<file path="config.mk">
export PLATFORM = asap7
export DESIGN_NAME = updi_frame_builder
export DESIGN_NICKNAME = d
export VERILOG_FILES = /design/src/rtl/updi_frame_builder.sv
export SDC_FILE = /design/constraint.sdc
export NUM_CORES = 1
export LEC_CHECK = 0
export BUFFER_PORTS_ARGS = -buffer_cell BUFx4_ASAP7_75t_R
export CAP_MARGIN = 20
export CORE_MARGIN = 3
export CORE_UTILIZATION = 33
export CORNER = WC
export CTS_BUF_LIST = BUFx16f_ASAP7_75t_R
export CTS_CLUSTER_DIAMETER = 25
export DETAILED_ROUTE_END_ITERATION = 16
export GPL_TIMING_DRIVEN = 0
export MAX_ROUTING_LAYER = M5
export SYNTH_ARGS = -nofsm -noshare
export SYNTH_HDL_FRONTEND = slang
export SYNTH_SLANG_ARGS = --single-unit
</file>
<file path="constraint.sdc">
# times in ps, capacitances in fF
create_clock -name clk0 -period 416 [get_ports clk0]
set_input_delay 62.4 -clock clk0 [delete_from_list [all_inputs] [get_ports clk0]]
set_output_delay 62.4 -clock clk0 [all_outputs]
set_load 2 [all_outputs]
</file>
<file path="src/rtl/updi_frame_builder.sv">
// Reads a length-prefixed packet from CPU_MEM and streams it as a UPDI frame:
// SYNCH byte first, then the packet's frame bytes, over a valid/ready byte stream.
module updi_frame_builder #(
    parameter int unsigned DATA_WIDTH = 8,
    parameter int unsigned ADDR_WIDTH = 7,
    parameter int unsigned RAM_DEPTH  = 128,
    parameter int unsigned MAX_LEN    = 16,
    parameter logic [DATA_WIDTH-1:0] SYNCH = 'h55
) (
    input  logic                  clk0,
    input  logic                  rst,
    input  logic                  start,
    input  logic [ADDR_WIDTH-1:0] base_addr,
    output logic                  busy,
    output logic                  done,
    output logic                  err,
    output logic                  mem_csb,
    output logic                  mem_web,
    output logic [ADDR_WIDTH-1:0] mem_addr,
    input  logic [DATA_WIDTH-1:0] mem_dout,
    output logic [DATA_WIDTH-1:0] tx_data,
    output logic                  tx_valid,
    input  logic                  tx_ready
);

    localparam int unsigned CntW    = $clog2(MAX_LEN + 1);
    localparam logic [7:0]  MaxLenB = 8'(MAX_LEN);

    localparam logic [2:0] StIdle     = 3'd0;
    localparam logic [2:0] StLenWait  = 3'd1;
    localparam logic [2:0] StSync     = 3'd2;
    localparam logic [2:0] StDataWait = 3'd3;
    localparam logic [2:0] StData     = 3'd4;

    logic [2:0]            state_q, state_d;
    logic                  wait_q, wait_d;
    logic [ADDR_WIDTH-1:0] ptr_q, ptr_d;
    logic [CntW-1:0]       cnt_q, cnt_d;
    logic                  busy_q, busy_d;
    logic                  done_q, done_d;
    logic                  err_q, err_d;
    logic                  mem_csb_q, mem_csb_d;
    logic [ADDR_WIDTH-1:0] mem_addr_q, mem_addr_d;
    logic [DATA_WIDTH-1:0] tx_data_q, tx_data_d;
    logic                  tx_valid_q, tx_valid_d;
    logic [7:0]            len;

    // Address increment wraps at RAM_DEPTH, which need not be a power of two.
    function automatic logic [ADDR_WIDTH-1:0] addr_inc(input logic [ADDR_WIDTH-1:0] a);
        if (a == ADDR_WIDTH'(RAM_DEPTH - 1)) begin
            return '0;
        end
        return a + 1'b1;
    endfunction

    assign len = mem_dout[7:0];

    always_comb begin
        state_d    = state_q;
        wait_d     = wait_q;
        ptr_d      = ptr_q;
        cnt_d      = cnt_q;
        done_d     = 1'b0;
        err_d      = 1'b0;
        mem_csb_d  = 1'b1;
        mem_addr_d = mem_addr_q;
        tx_data_d  = tx_data_q;
        tx_valid_d = tx_valid_q;

        unique case (state_q)
            StIdle: begin
                if (start) begin
                    mem_csb_d  = 1'b0;
                    mem_addr_d = base_addr;
                    ptr_d      = addr_inc(base_addr);
                    wait_d     = 1'b0;
                    state_d    = StLenWait;
                end
            end
            StLenWait: begin
                if (!wait_q) begin
                    wait_d = 1'b1;
                end else if (len == 8'd0 || len > MaxLenB) begin
                    err_d   = 1'b1;
                    state_d = StIdle;
                end else begin
                    cnt_d      = CntW'(len);
                    tx_data_d  = SYNCH;
                    tx_valid_d = 1'b1;
                    state_d    = StSync;
                end
            end
            StSync: begin
                if (tx_ready) begin
                    tx_valid_d = 1'b0;
                    mem_csb_d  = 1'b0;
                    mem_addr_d = ptr_q;
                    wait_d     = 1'b0;
                    state_d    = StDataWait;
                end
            end
            StDataWait: begin
                if (!wait_q) begin
                    wait_d = 1'b1;
                end else begin
                    tx_data_d  = mem_dout;
                    tx_valid_d = 1'b1;
                    state_d    = StData;
                end
            end
            StData: begin
                if (tx_ready) begin
                    ptr_d      = addr_inc(ptr_q);
                    cnt_d      = cnt_q - 1'b1;
                    tx_valid_d = 1'b0;
                    if (cnt_q == CntW'(1)) begin
                        done_d  = 1'b1;
                        state_d = StIdle;
                    end else begin
                        mem_csb_d  = 1'b0;
                        mem_addr_d = addr_inc(ptr_q);
                        wait_d     = 1'b0;
                        state_d    = StDataWait;
                    end
                end
            end
            default: begin
                tx_valid_d = 1'b0;
                state_d    = StIdle;
            end
        endcase

        busy_d = (state_d != StIdle);
    end

    always_ff @(posedge clk0) begin
        if (rst) begin
            state_q    <= StIdle;
            wait_q     <= 1'b0;
            ptr_q      <= '0;
            cnt_q      <= '0;
            busy_q     <= 1'b0;
            done_q     <= 1'b0;
            err_q      <= 1'b0;
            mem_csb_q  <= 1'b1;
            mem_addr_q <= '0;
            tx_data_q  <= '0;
            tx_valid_q <= 1'b0;
        end else begin
            state_q    <= state_d;
            wait_q     <= wait_d;
            ptr_q      <= ptr_d;
            cnt_q      <= cnt_d;
            busy_q     <= busy_d;
            done_q     <= done_d;
            err_q      <= err_d;
            mem_csb_q  <= mem_csb_d;
            mem_addr_q <= mem_addr_d;
            tx_data_q  <= tx_data_d;
            tx_valid_q <= tx_valid_d;
        end
    end

    assign busy     = busy_q;
    assign done     = done_q;
    assign err      = err_q;
    assign mem_csb  = mem_csb_q;
    assign mem_web  = 1'b1;
    assign mem_addr = mem_addr_q;
    assign tx_data  = tx_data_q;
    assign tx_valid = tx_valid_q;

endmodule

</file>
* After elaboration in Yosys (flattened, before gate mapping)
Index checks and enable logic that the tools add are counted.
** Word-level totals
- Register bits :: 36
- Bits of input ports :: 19
- Output and inout bits :: 21
- Word-level logic and storage cells :: 107
** Operators by class
- Add/sub/neg operators :: 3
- $lt $le $gt $ge :: 1
- Equality and inequality tests :: 15
- Multiplexer cells :: 53
- Bitwise operators :: 5
- Reductions and logical operators :: 19
** Operator list (count)
- $mux W7 :: 11
- $mux W8 :: 3
- $mux W1 :: 21
- $pmux W7 S3 :: 1
- $pmux W8 S2 :: 1
- $mux W3 :: 5
- $mux W5 :: 3
- $pmux W3 S5 :: 1
- $reduce_and A5 Y1 :: 3
- $add A7 B1 Y7 const B :: 2
- $eq A7 B7 Y1 const B :: 2
- $ne A2 B2 Y1 const B :: 7
- $pmux W7 S2 :: 1
- $pmux W5 S2 :: 1
- $gt A8 B5 Y1 const B :: 1
- $logic_not A8 Y1 :: 1
- $pmux W1 S4 :: 2
- $reduce_and A4 Y1 :: 2
- $eq A3 B2 Y1 const B :: 2
- $reduce_bool A2 Y1 :: 3
- $reduce_bool A3 Y1 :: 2
- $reduce_or A3 Y1 :: 2
- $eq A5 B1 Y1 const B :: 1
- $not A1 Y1 :: 5
- 11 further kinds :: 13

* Logic depth before layout (Yosys ltp)
Gate-level depths: netlist (run 1).
- Word-level depth :: 9
- Gate-level depth with buffers :: 8
- Gate-level depth less buffers :: 5

* Worst setup path after synthesis (run 1)
OpenSTA, ideal clock, no wires.
- Path type :: register to register
- From :: register ptr_q[0]
- To :: register ptr_q[6]
- Setup time :: 7.9 ps
- Arrival :: 430.3 ps
- Data required time :: 408.1 ps
- Setup slack :: -22.2 ps
- Cell stages (with the launch flop) :: 7
- Buffers on the path :: 1
- Period minus slack after synthesis :: 438.2 ps
- Path through :: DFFHQNx1 OR4x2 OR3x1 OA21x2 OR4x1 OA211x2 BUFx6f
** On the way
- Word-level cells in the longest chain between the ends :: 7
- Elaborated cells between the ends (all ways) :: 8
- Those cells by class :: 1 x add/sub; 1 x eq/ne; 6 x mux
** Ends and longest elaborated chain
- start: declaration :: line 37 : logic [ADDR_WIDTH-1:0] ptr_q, ptr_d;
- start signal: assignment :: line 152 : ptr_q <= ptr_d;
- $eq A7 B7 Y1 :: line 50 : if (a == ADDR_WIDTH'(RAM_DEPTH - 1)) begin
- $mux W1 :: line 50
- $mux W1 :: line 112 : if (tx_ready) begin
- $mux W1 :: line 70 : unique case (state_q)
- $mux W7 * :: line 53 : return a + 1'b1;
- $mux W7 * :: line 112
- $pmux W7 S2 * :: line 70
Every way passes the cells marked *; elsewhere a longest branch is shown, timed or not. The select of a mux whose other input is x is not followed.
A chain may end at the register's enable or synchronous reset.

* Worst setup path after layout (run 1)
- From :: register ptr_q[1]
- To :: register ptr_q[6]
Same word-level chain as after synthesis.

==> impl_metrics.env, run 1 <==
export IMPL_first_pass_iters=4
export IMPL_globalRoute_totalOverflow=0
export IMPL_finalSetupViolations=0
export IMPL_vias=2658
export IMPL_cp_top_family="simple AND/OR/NAND/NOR gates"
export IMPL_yosys_warnings=1
export IMPL_synth_cell_types=39
export IMPL_die_height_um=16.1
export IMPL_p_leak_uw=0.605
export IMPL_path_class="register to register"
export IMPL_tightest_slew_ps=144
export IMPL_clk_path_buf_depth=2
export IMPL_seq_area_frac_synth_pct=31.1
export IMPL_crit_path_end_kind="register"
export IMPL_layout_area_seq_um2=10.5
export IMPL_final_cell_mix="47 x INVx1, 37 x BUFx4, 36 x DFFHQNx1"
export IMPL_grt_usage_pct=4.79
export IMPL_cpPeakStageDelay_ps=85
export IMPL_cts_root_buf="BUFx16f"
export IMPL_fin_crit_sh_pct=98.6
export IMPL_cts_sinks=36
export IMPL_peakVddDrop_uv=2260
export IMPL_core_um2=97.6
export IMPL_multi_input_area_um2=19.1
export IMPL_worstPathMaxFanout=5
export IMPL_wl_m2_um=333
export IMPL_syn_nets=300
export IMPL_layout_nets=360
export IMPL_synthFlopType="DFFHQNx1"
export IMPL_grt_max_degree=11
export IMPL_layout_drive_gt1_share_pct=42.4
export IMPL_gp_congestion=0.607
export IMPL_rsz0062_at_grt="yes"
export IMPL_hold_class="primary input to register"
export IMPL_m4WireLength_um=91
export IMPL_hpwl_um=620
export IMPL_io_pins=40
export IMPL_power_uw=229
export IMPL_maxCapViolations=0
export IMPL_ctsHoldBuffers=0
export IMPL_cp_slowest_cell="OR4x2"
export IMPL_clk_latency_ps=55
export IMPL_syn_inst=281
export IMPL_clock_skew_ps=2.44
export IMPL_finalHoldViolCount=0
export IMPL_maxSlewHeadroom_pct=55.0
export IMPL_fillers=526
export IMPL_netlist_area_um2=33.7
export IMPL_avgSynthCellArea_um2=0.120
export IMPL_drc=0
export IMPL_m3WireLength_um=365
export IMPL_grt_pass1_vias=2402
export IMPL_crit_path_start_kind="register"
export IMPL_ys_ff_latch=36
export IMPL_cts_tree="done"
export IMPL_cp_arrival_ps=460
export IMPL_area_delta_synth_final_pct=27.6
export IMPL_fmax_mhz=2440
export IMPL_htreeDepth=2
export IMPL_cp_required_ps=466
export IMPL_clk_pin_slew_worst_paths_ps=15
export IMPL_path_cells="OR4x2 -> OR3x1 -> OA21x2 -> OR4x1 -> OA211x2 -> BUFx6f"
export IMPL_async_flop_share_pct=0
export IMPL_numCtsBuffers=5
export IMPL_layout_commonest_cell="INVx1"
export IMPL_worst_path_buf_inv=1
export IMPL_grt_pass1_wl_um=1260
export IMPL_drt_initial_drc_count=57
export IMPL_viasPerCell=6.42
export IMPL_port_buffers=37
export IMPL_fin_crit_ps=410
export IMPL_post_drt_wl_per_cell_um=1.96
export IMPL_num_rows=36
export IMPL_antennaDiodeCount=0
export IMPL_holdWs_ps=43.2
export IMPL_routed_wl_um=810
export IMPL_status="finished, final reports clean"
export IMPL_dieArea_um2=259
export IMPL_powerDensity_nw_per_um2=5310
export IMPL_start_util_pct=34.5
export IMPL_die_w_um=16.1
export IMPL_detail_route_antenna_nets=0
export IMPL_drv_slew=0
## synthesized netlist by cell type (2+ instances only)
cell,n,area share (%)
BUFx2,26,5.6
AO221x1,3,1.3
DFFHQNx1,36,31
AND3x1,13,3.4
AO32x1,6,2.1
BUFx6f,2,0.87
NAND2x1,19,4.9
OR2x4,2,0.69
OA211x2,13,4.5
AND4x1,2,0.61
OR3x1,10,2.6
AND5x1,3,1.0
OA222x2,4,2.1
AND2x2,10,2.6
OR4x1,2,0.61
OAI22x1,7,3.0
OR2x2,5,1.3
NOR2x1,4,1.0
AOI211x1,2,1.0
AOI21x1,13,4.5
AO21x1,20,5.2
XNOR2x2,7,3.3
AOI221x1,5,3.0
INVx1,45,5.8
OAI21x1,4,1.4
OA21x2,5,1.5
## per-layer routing
metal  vias up  GRT usage (%)  part of all wire (%)
M1        1084              -                     -
M5           0          0.695                   2.3
M7           -              -                     0
M2        1422           8.08                    41
M6           0              -                     0
M4          29           2.26                    11
M3         123           6.91                    45
## flip-flops by register name (all words and copies together), names as in the netlist
name	count
wait_q	1
tx_data	8
ptr_q	7
mem_csb	1
state_q	3
done	1
err	1
cnt_q	5
busy	1
mem_addr	7
tx_valid	1
## where the power goes
part	internal (uW)	leakage, uW	switching (uW)	total, uW
clock network	65.8	0.0368	33.7	99.6
registers	86.8	0.0959	2.93	89.9
logic	20.2	0.472	18.4	39.1
total	173	0.605	55.0	229
## final timing paths
path,startpoint,end,slack (ps),cells after the start
max,ptr_q[1],ptr_q[6],6,6
min,rst,tx_data[0],43,2
max reg2reg,ptr_q[1],ptr_q[6],6,6
min reg2reg,mem_addr[1],mem_addr[1],76,1
## cell families (layout without fill, tap and decap cells)
group / after synthesis / in the layout / synth area share [%]
and+or+nand+nor: 75 / 75 / 20.7
adders and majority gates: 1 / 1 / 0.389
buffers and inverters: 75 / 136 / 12.8
xor gates and xnor gates: 8 / 8 / 3.85
other: 1 / 1 / 0.130
DFF: 36 / 36 / 31.1
AOI/OAI and AO/OA: 85 / 85 / 31.0
## timing repair
item                                    CTS  global route
gates cloned                              0             1
setup buffers                             6             9
pin swaps                                 1             2
gates resized for setup                  11             6
endpoints found under the setup margin   18            10
## cell type report
type                       count  share of cell area, %
timing repair buffer          53                   11.5
multi-input combinational    169                   44.3
sequential                    36                   24.4
clock buffer                   5                   3.73
tap                           72                   4.88
inverter                      47                   4.91
buffer                        28                   5.83
tie                            1                  0.102
clock inverter                 3                  0.339
## through the flow
stage / utilization, % / cell area [um^2] / instances / setup TNS [ps] / setup slack, ps
finish: 44.1 / 43.0 / 414 / 0 / 5.93
global route: 44.1 / 43.0 / 414 / -1.43 / -1.43
CTS: 43.2 / 42.2 / 404 / 0 / 2.69
detailed placement: 40.5 / 39.6 / 390 / -507 / -43.0
global placement: 40.5 / 39.6 / 390 / -479 / -42.1
floorplan: - / 33.7 / 281 / -22.2 / -22.2
Power figures use the tool's default switching activity.
==> run 2, diff against run 1 <==
REMOVE_ABC_BUFFERS = 1   (was not set)
==> run 2 against run 1 <==
Effect of this change:
- first-iteration DRC count shrank 3.5%
- via count shrank 2.7%
- register-to-register slack is essentially flat
- die area is the same
- critical path type unchanged
==> impl_metrics.env, run 2 (synthesis gave the netlist of run 1 again) <==
export IMPL_worstPathMaxFanout=5
export IMPL_area_delta_synth_final_pct=21.5
export IMPL_rsz0062_at_grt="no"
export IMPL_drc=0
export IMPL_powerDensity_nw_per_um2=5840
export IMPL_tightest_slew_ps=159
export IMPL_dieArea_um2=259
export IMPL_core_um2=97.6
export IMPL_final_core_util_pct=41.9
export IMPL_layout_area_seq_um2=10.5
export IMPL_path_class="register to register"
export IMPL_die_w_um=16.1
export IMPL_cp_slowest_cell="DFFHQNx1"
export IMPL_min_to="tx_data[3]"
export IMPL_fin_ws_ps=4.96
export IMPL_cts_sinks=36
export IMPL_viasPerCell=6.68
export IMPL_start_util_pct=34.5
export IMPL_fmax_mhz=2430
export IMPL_finalSetupViolations=0
export IMPL_power_frac_comb_pct=15.0
export IMPL_vias=2587
export IMPL_layout_drive_gt1_share_pct=38.1
export IMPL_crit_path_start_kind="register"
export IMPL_power_switching_uw=55.1
export IMPL_fin_crit_ps=411
export IMPL_placedInstanceArea_um2=37.5
export IMPL_htreeDepth=2
export IMPL_rrSetupSlack_ps=5
export IMPL_finalHoldViolCount=0
export IMPL_status="finished, final reports clean"
export IMPL_drt_initial_drc_count=55
export IMPL_cts_root_buf="BUFx16f"
export IMPL_detail_route_antenna_nets=0
export IMPL_cp_top_family="simple AND/OR/NAND/NOR gates"
export IMPL_grt_pass1_vias=2335
export IMPL_crit_path_end_kind="register"
export IMPL_layout_commonest_cell="INVx1"
export IMPL_largest_register_ffs=8
export IMPL_hold_class="primary input to register"
export IMPL_multi_input_area_um2=19.2
export IMPL_post_drt_wl_per_cell_um=1.96
export IMPL_cpPeakStageDelay_ps=93
export IMPL_gp_congestion=0.615
export IMPL_path_cells="OR4x2 -> OR3x1 -> OA21x2 -> OR4x1 -> OA211x2"
export IMPL_worst_path_buf_inv=0
export IMPL_routed_wl_um=760
export IMPL_power_frac_clock_pct=47.2
export IMPL_maxCapViolations=0
export IMPL_globalRoute_totalOverflow=0
export IMPL_clock_skew_ps=2.88
export IMPL_clk_pin_slew_worst_paths_ps=16
export IMPL_p_sw_share_pct=23.1
export IMPL_die_height_um=16.1
export IMPL_clk_latency_ps=55
export IMPL_cp_required_ps=463
export IMPL_fin_crit_sh_pct=98.8
export IMPL_first_pass_iters=4
export IMPL_layout_nets=333
export IMPL_hpwl_um=558
export IMPL_numCtsBuffers=5
export IMPL_clk_path_buf_depth=2
export IMPL_fillers=467
export IMPL_grt_pass1_wl_um=1170
export IMPL_port_buffers=38
export IMPL_cp_arrival_ps=458
export IMPL_cts_tree="done"
export IMPL_rr_endpoint="ptr_q[6]"
export IMPL_seqPwrFrac_pct=37.8
export IMPL_drv_slew=0
export IMPL_setup_tns_ps=0
export IMPL_io_pins=40
export IMPL_intPower_uw=183
export IMPL_reg2reg_depth=5
export IMPL_maxSlewHeadroom_pct=50.4
export IMPL_final_area_um2=40.9
export IMPL_grt_usage_pct=4.43
export IMPL_num_rows=36
export IMPL_worstHoldStart="mem_dout[3]"
export IMPL_final_cell_mix="46 x INVx1, 38 x BUFx4, 34 x DFFHQNx1"
export IMPL_pre_cts_ws_ps=-159
export IMPL_antennaDiodeCount=0
export IMPL_peakVddDrop_uv=2050
export IMPL_p_leak_uw=0.541
export IMPL_holdPathStages=2
export IMPL_r2r_start="ptr_q[3]"
export IMPL_grt_max_degree=21
[run 2: per-stage QoR]
step                      cells  power, uW  hold slack [ps]
after floorplan             253        115             53.7
after global placement      363        127             76.7
after detailed placement    363        127             76.6
after CTS                   378        241             55.3
after global routing        387        245             55.9
final                       387        239             55.1
[run 2: area by class of cell]
class / count / share of cell area, %
repair buffers: 53 / 12.1
clock inverters: 2 / 0.249
multi-input cells: 170 / 46.8
tie cells: 1 / 0.107
flip-flops and latches: 36 / 25.7
well taps: 72 / 5.13
inverters: 47 / 5.16
clock buffers: 6 / 4.70
[run 2: power groups by stage]
stage	registers [uW]	clock network [uW]	logic, uW
4_1_cts	90.4	114	36.0
3_5_place_dp	92.9	0	34.3
5_1_grt	90.6	117	37.8
3_3_place_gp	92.8	0	34.1
2_1_floorplan	92.3	0	22.5
6_report	90.4	113	35.8
[run 2: worst reg2reg max path, stage delays in order (launching register included)]
cell      delay, ps
DFFHQNx1         93
OR4x2            87
OR3x1            67
OA21x2           46
OR4x1            57
OA211x2          55
[run 2: worst max path at each step]
stage / end / from / depth (start not counted)
2_1_floorplan: mem_addr[0] / state_q[1] / 5
3_3_place_gp: mem_addr[6] / state_q[2] / 5
5_1_grt: cnt_q[1] / state_q[0] / 5
4_1_cts: ptr_q[6] / ptr_q[3] / 5
3_5_place_dp: mem_addr[6] / state_q[2] / 5
6_report: ptr_q[6] / ptr_q[3] / 5
[run 2: per-layer routing]
metal	part of all wire [%]	vias to the layer above	GRT usage (%)	wire, um
M2	37	1387	6.96	284
M6	0	0	-	0
M7	0	-	-	0
M1	-	1030	-	-
M5	8.9	0	2.22	68
M4	7.4	38	0.952	56
M3	46	132	6.51	352
[run 2: repair_timing]
item,4_1_cts,5_1_grt
gates resized for setup,7,0
endpoints found under the setup margin,23,13
cloned,1,0
hold buffers,0,0
hold endpoints to repair,0,0
setup buffers,6,9
pin swaps,1,1
==> run 3, diff against run 2 <==
SETUP_SLACK_MARGIN = 10.0   (was not set)
==> run 3 against run 2 <==
Effect of this change:
- register-to-register slack improved by 6 ps
- sequential power about the same
- cell area fell by 0.39%
- flip-flop and latch count unchanged
- routed wire length fell by 0.53%
- non-clock buffer count shrank 3
- critical endpoint unchanged
==> impl_metrics.env, run 3 (synthesis gave the netlist of run 1 again) <==
export IMPL_status="finished, final reports clean"
export IMPL_gp_congestion=0.615
export IMPL_finalSetupViolations=0
export IMPL_htreeDepth=2
export IMPL_cts_sinks=36
export IMPL_drv_slew=0
export IMPL_port_buffers=38
export IMPL_p_leak_uw=0.539
export IMPL_crit_path_end_kind="register"
export IMPL_area_delta_synth_final_pct=21.0
export IMPL_grtUsagem3_pct=6.68
export IMPL_fin_crit_sh_pct=97.5
export IMPL_dieArea_um2=259
export IMPL_grt_usage_pct=4.49
export IMPL_cts_root_buf="BUFx16f"
export IMPL_core_um2=97.6
export IMPL_grt_use_m2_pct=7.03
export IMPL_fmax_mhz=2470
export IMPL_die_height_um=16.1
export IMPL_globalRoute_totalOverflow=0
export IMPL_routed_wl_um=756
export IMPL_grt_busiest_layer="M2"
export IMPL_layout_nets=330
export IMPL_start_util_pct=34.5
export IMPL_rsz0062_at_grt="yes"
export IMPL_clk_pin_slew_worst_paths_ps=15
export IMPL_die_w_um=16.1
export IMPL_worstPathMaxFanout=5
export IMPL_antennaDiodeCount=0
export IMPL_cp_slowest_cell="DFFHQNx1"
export IMPL_clk_path_buf_depth=2
export IMPL_layout_commonest_cell="INVx1"
export IMPL_largest_register_ffs=8
export IMPL_layout_drive_gt1_share_pct=38.1
export IMPL_clk_latency_ps=55
export IMPL_vias=2550
export IMPL_worst_path_buf_inv=0
export IMPL_maxSlewHeadroom_pct=50.0
export IMPL_rrSetupSlack_ps=10
export IMPL_peakVddDrop_uv=2060
export IMPL_global_route_usage_m4_pct=0.908
export IMPL_cp_required_ps=463
export IMPL_path_class="register to register"
export IMPL_finalHoldViolCount=0
export IMPL_detail_route_antenna_nets=0
export IMPL_drt_initial_drc_count=57
export IMPL_grt_pass1_vias=2369
export IMPL_fin_crit_ps=406
export IMPL_grt_max_degree=21
export IMPL_powerDensity_nw_per_um2=5860
export IMPL_final_cell_mix="46 x INVx1, 38 x BUFx4, 33 x DFFHQNx1"
export IMPL_viasPerCell=6.64
export IMPL_path_cells="OR4x2 -> OR3x1 -> OA21x2 -> OR4x1 -> OA211x2"
export IMPL_hpwl_um=558
export IMPL_fillers=474
export IMPL_numCtsBuffers=5
export IMPL_tightest_slew_ps=160
export IMPL_post_drt_wl_per_cell_um=1.97
export IMPL_num_rows=36
export IMPL_grt_pass1_wl_um=1190
export IMPL_crit_path_start_kind="register"
export IMPL_cts_tree="done"
export IMPL_cp_arrival_ps=453
export IMPL_cp_top_family="simple AND/OR/NAND/NOR gates"
export IMPL_hold_class="primary input to register"
export IMPL_drc=0
export IMPL_first_pass_iters=4
export IMPL_io_pins=40
export IMPL_clock_skew_ps=3.01
export IMPL_maxCapViolations=0
export IMPL_power_uw=239
export IMPL_cpPeakStageDelay_ps=93
export IMPL_final_core_util_pct=41.8
run 3: what timing repair did:
action                                  4_1_cts  5_1_grt
gates resized for setup                       7        2
pin swaps                                     3        3
endpoints found under the setup margin       23       10
setup buffers                                12        0
hold buffers                                  0        0
gates cloned                                  1        0
run 3: path summary, 6_finish.rpt:
check	startpoint	to	depth (start not counted)
worst max-delay path	ptr_q[3]	ptr_q[6]	5
worst min-delay path	mem_dout[3]	tx_data[3]	2
worst max register to register	ptr_q[3]	ptr_q[6]	5
worst min register to register	mem_addr[6]	mem_addr[6]	1
run 3: cell type report:
class                   instances  area, um^2  area share [%]
clock buffers                   6        1.92            4.72
clock inverters                 2       0.102           0.250
inverters                      47        2.11            5.18
multi-input cells             170        19.2            47.0
flip-flops and latches         36        10.5            25.8
well taps                      72        2.10            5.15
tie cells                       1      0.0437           0.107
repair buffers                 50        4.78            11.7
run 3: stage by stage:
| step | cells | setup WS [ps] | cell area, um^2 | TNS [ps] | hold slack (ps) |
|---|---|---|---|---|---|
| after floorplan | 253 | -88.0 | 31.5 | -1055 | 53.7 |
| after global placement | 363 | -158 | 37.5 | -2387 | 76.7 |
| after detailed placement | 363 | -159 | 37.5 | -2386 | 76.6 |
| after CTS | 384 | 13.2 | 40.8 | 0 | 55.3 |
| after global routing | 384 | 6.27 | 40.8 | 0 | 55.9 |
| final | 384 | 10.5 | 40.8 | 0 | 56.1 |
run 3: where the power goes:
| group | switching, uW | leakage [uW] | total (uW) | internal [uW] |
|---|---|---|---|---|
| sequential | 3.45 | 0.0974 | 90.4 | 86.9 |
| combinational | 17.0 | 0.398 | 35.8 | 18.3 |
| clock | 34.7 | 0.0435 | 113 | 78.3 |
run 3: per-layer routing:
layer,wire length (um),up-vias
M1,-,1024
M2,283,1366
M3,352,124
M4,53,36
M5,66,0
M6,0,0
M7,0,-
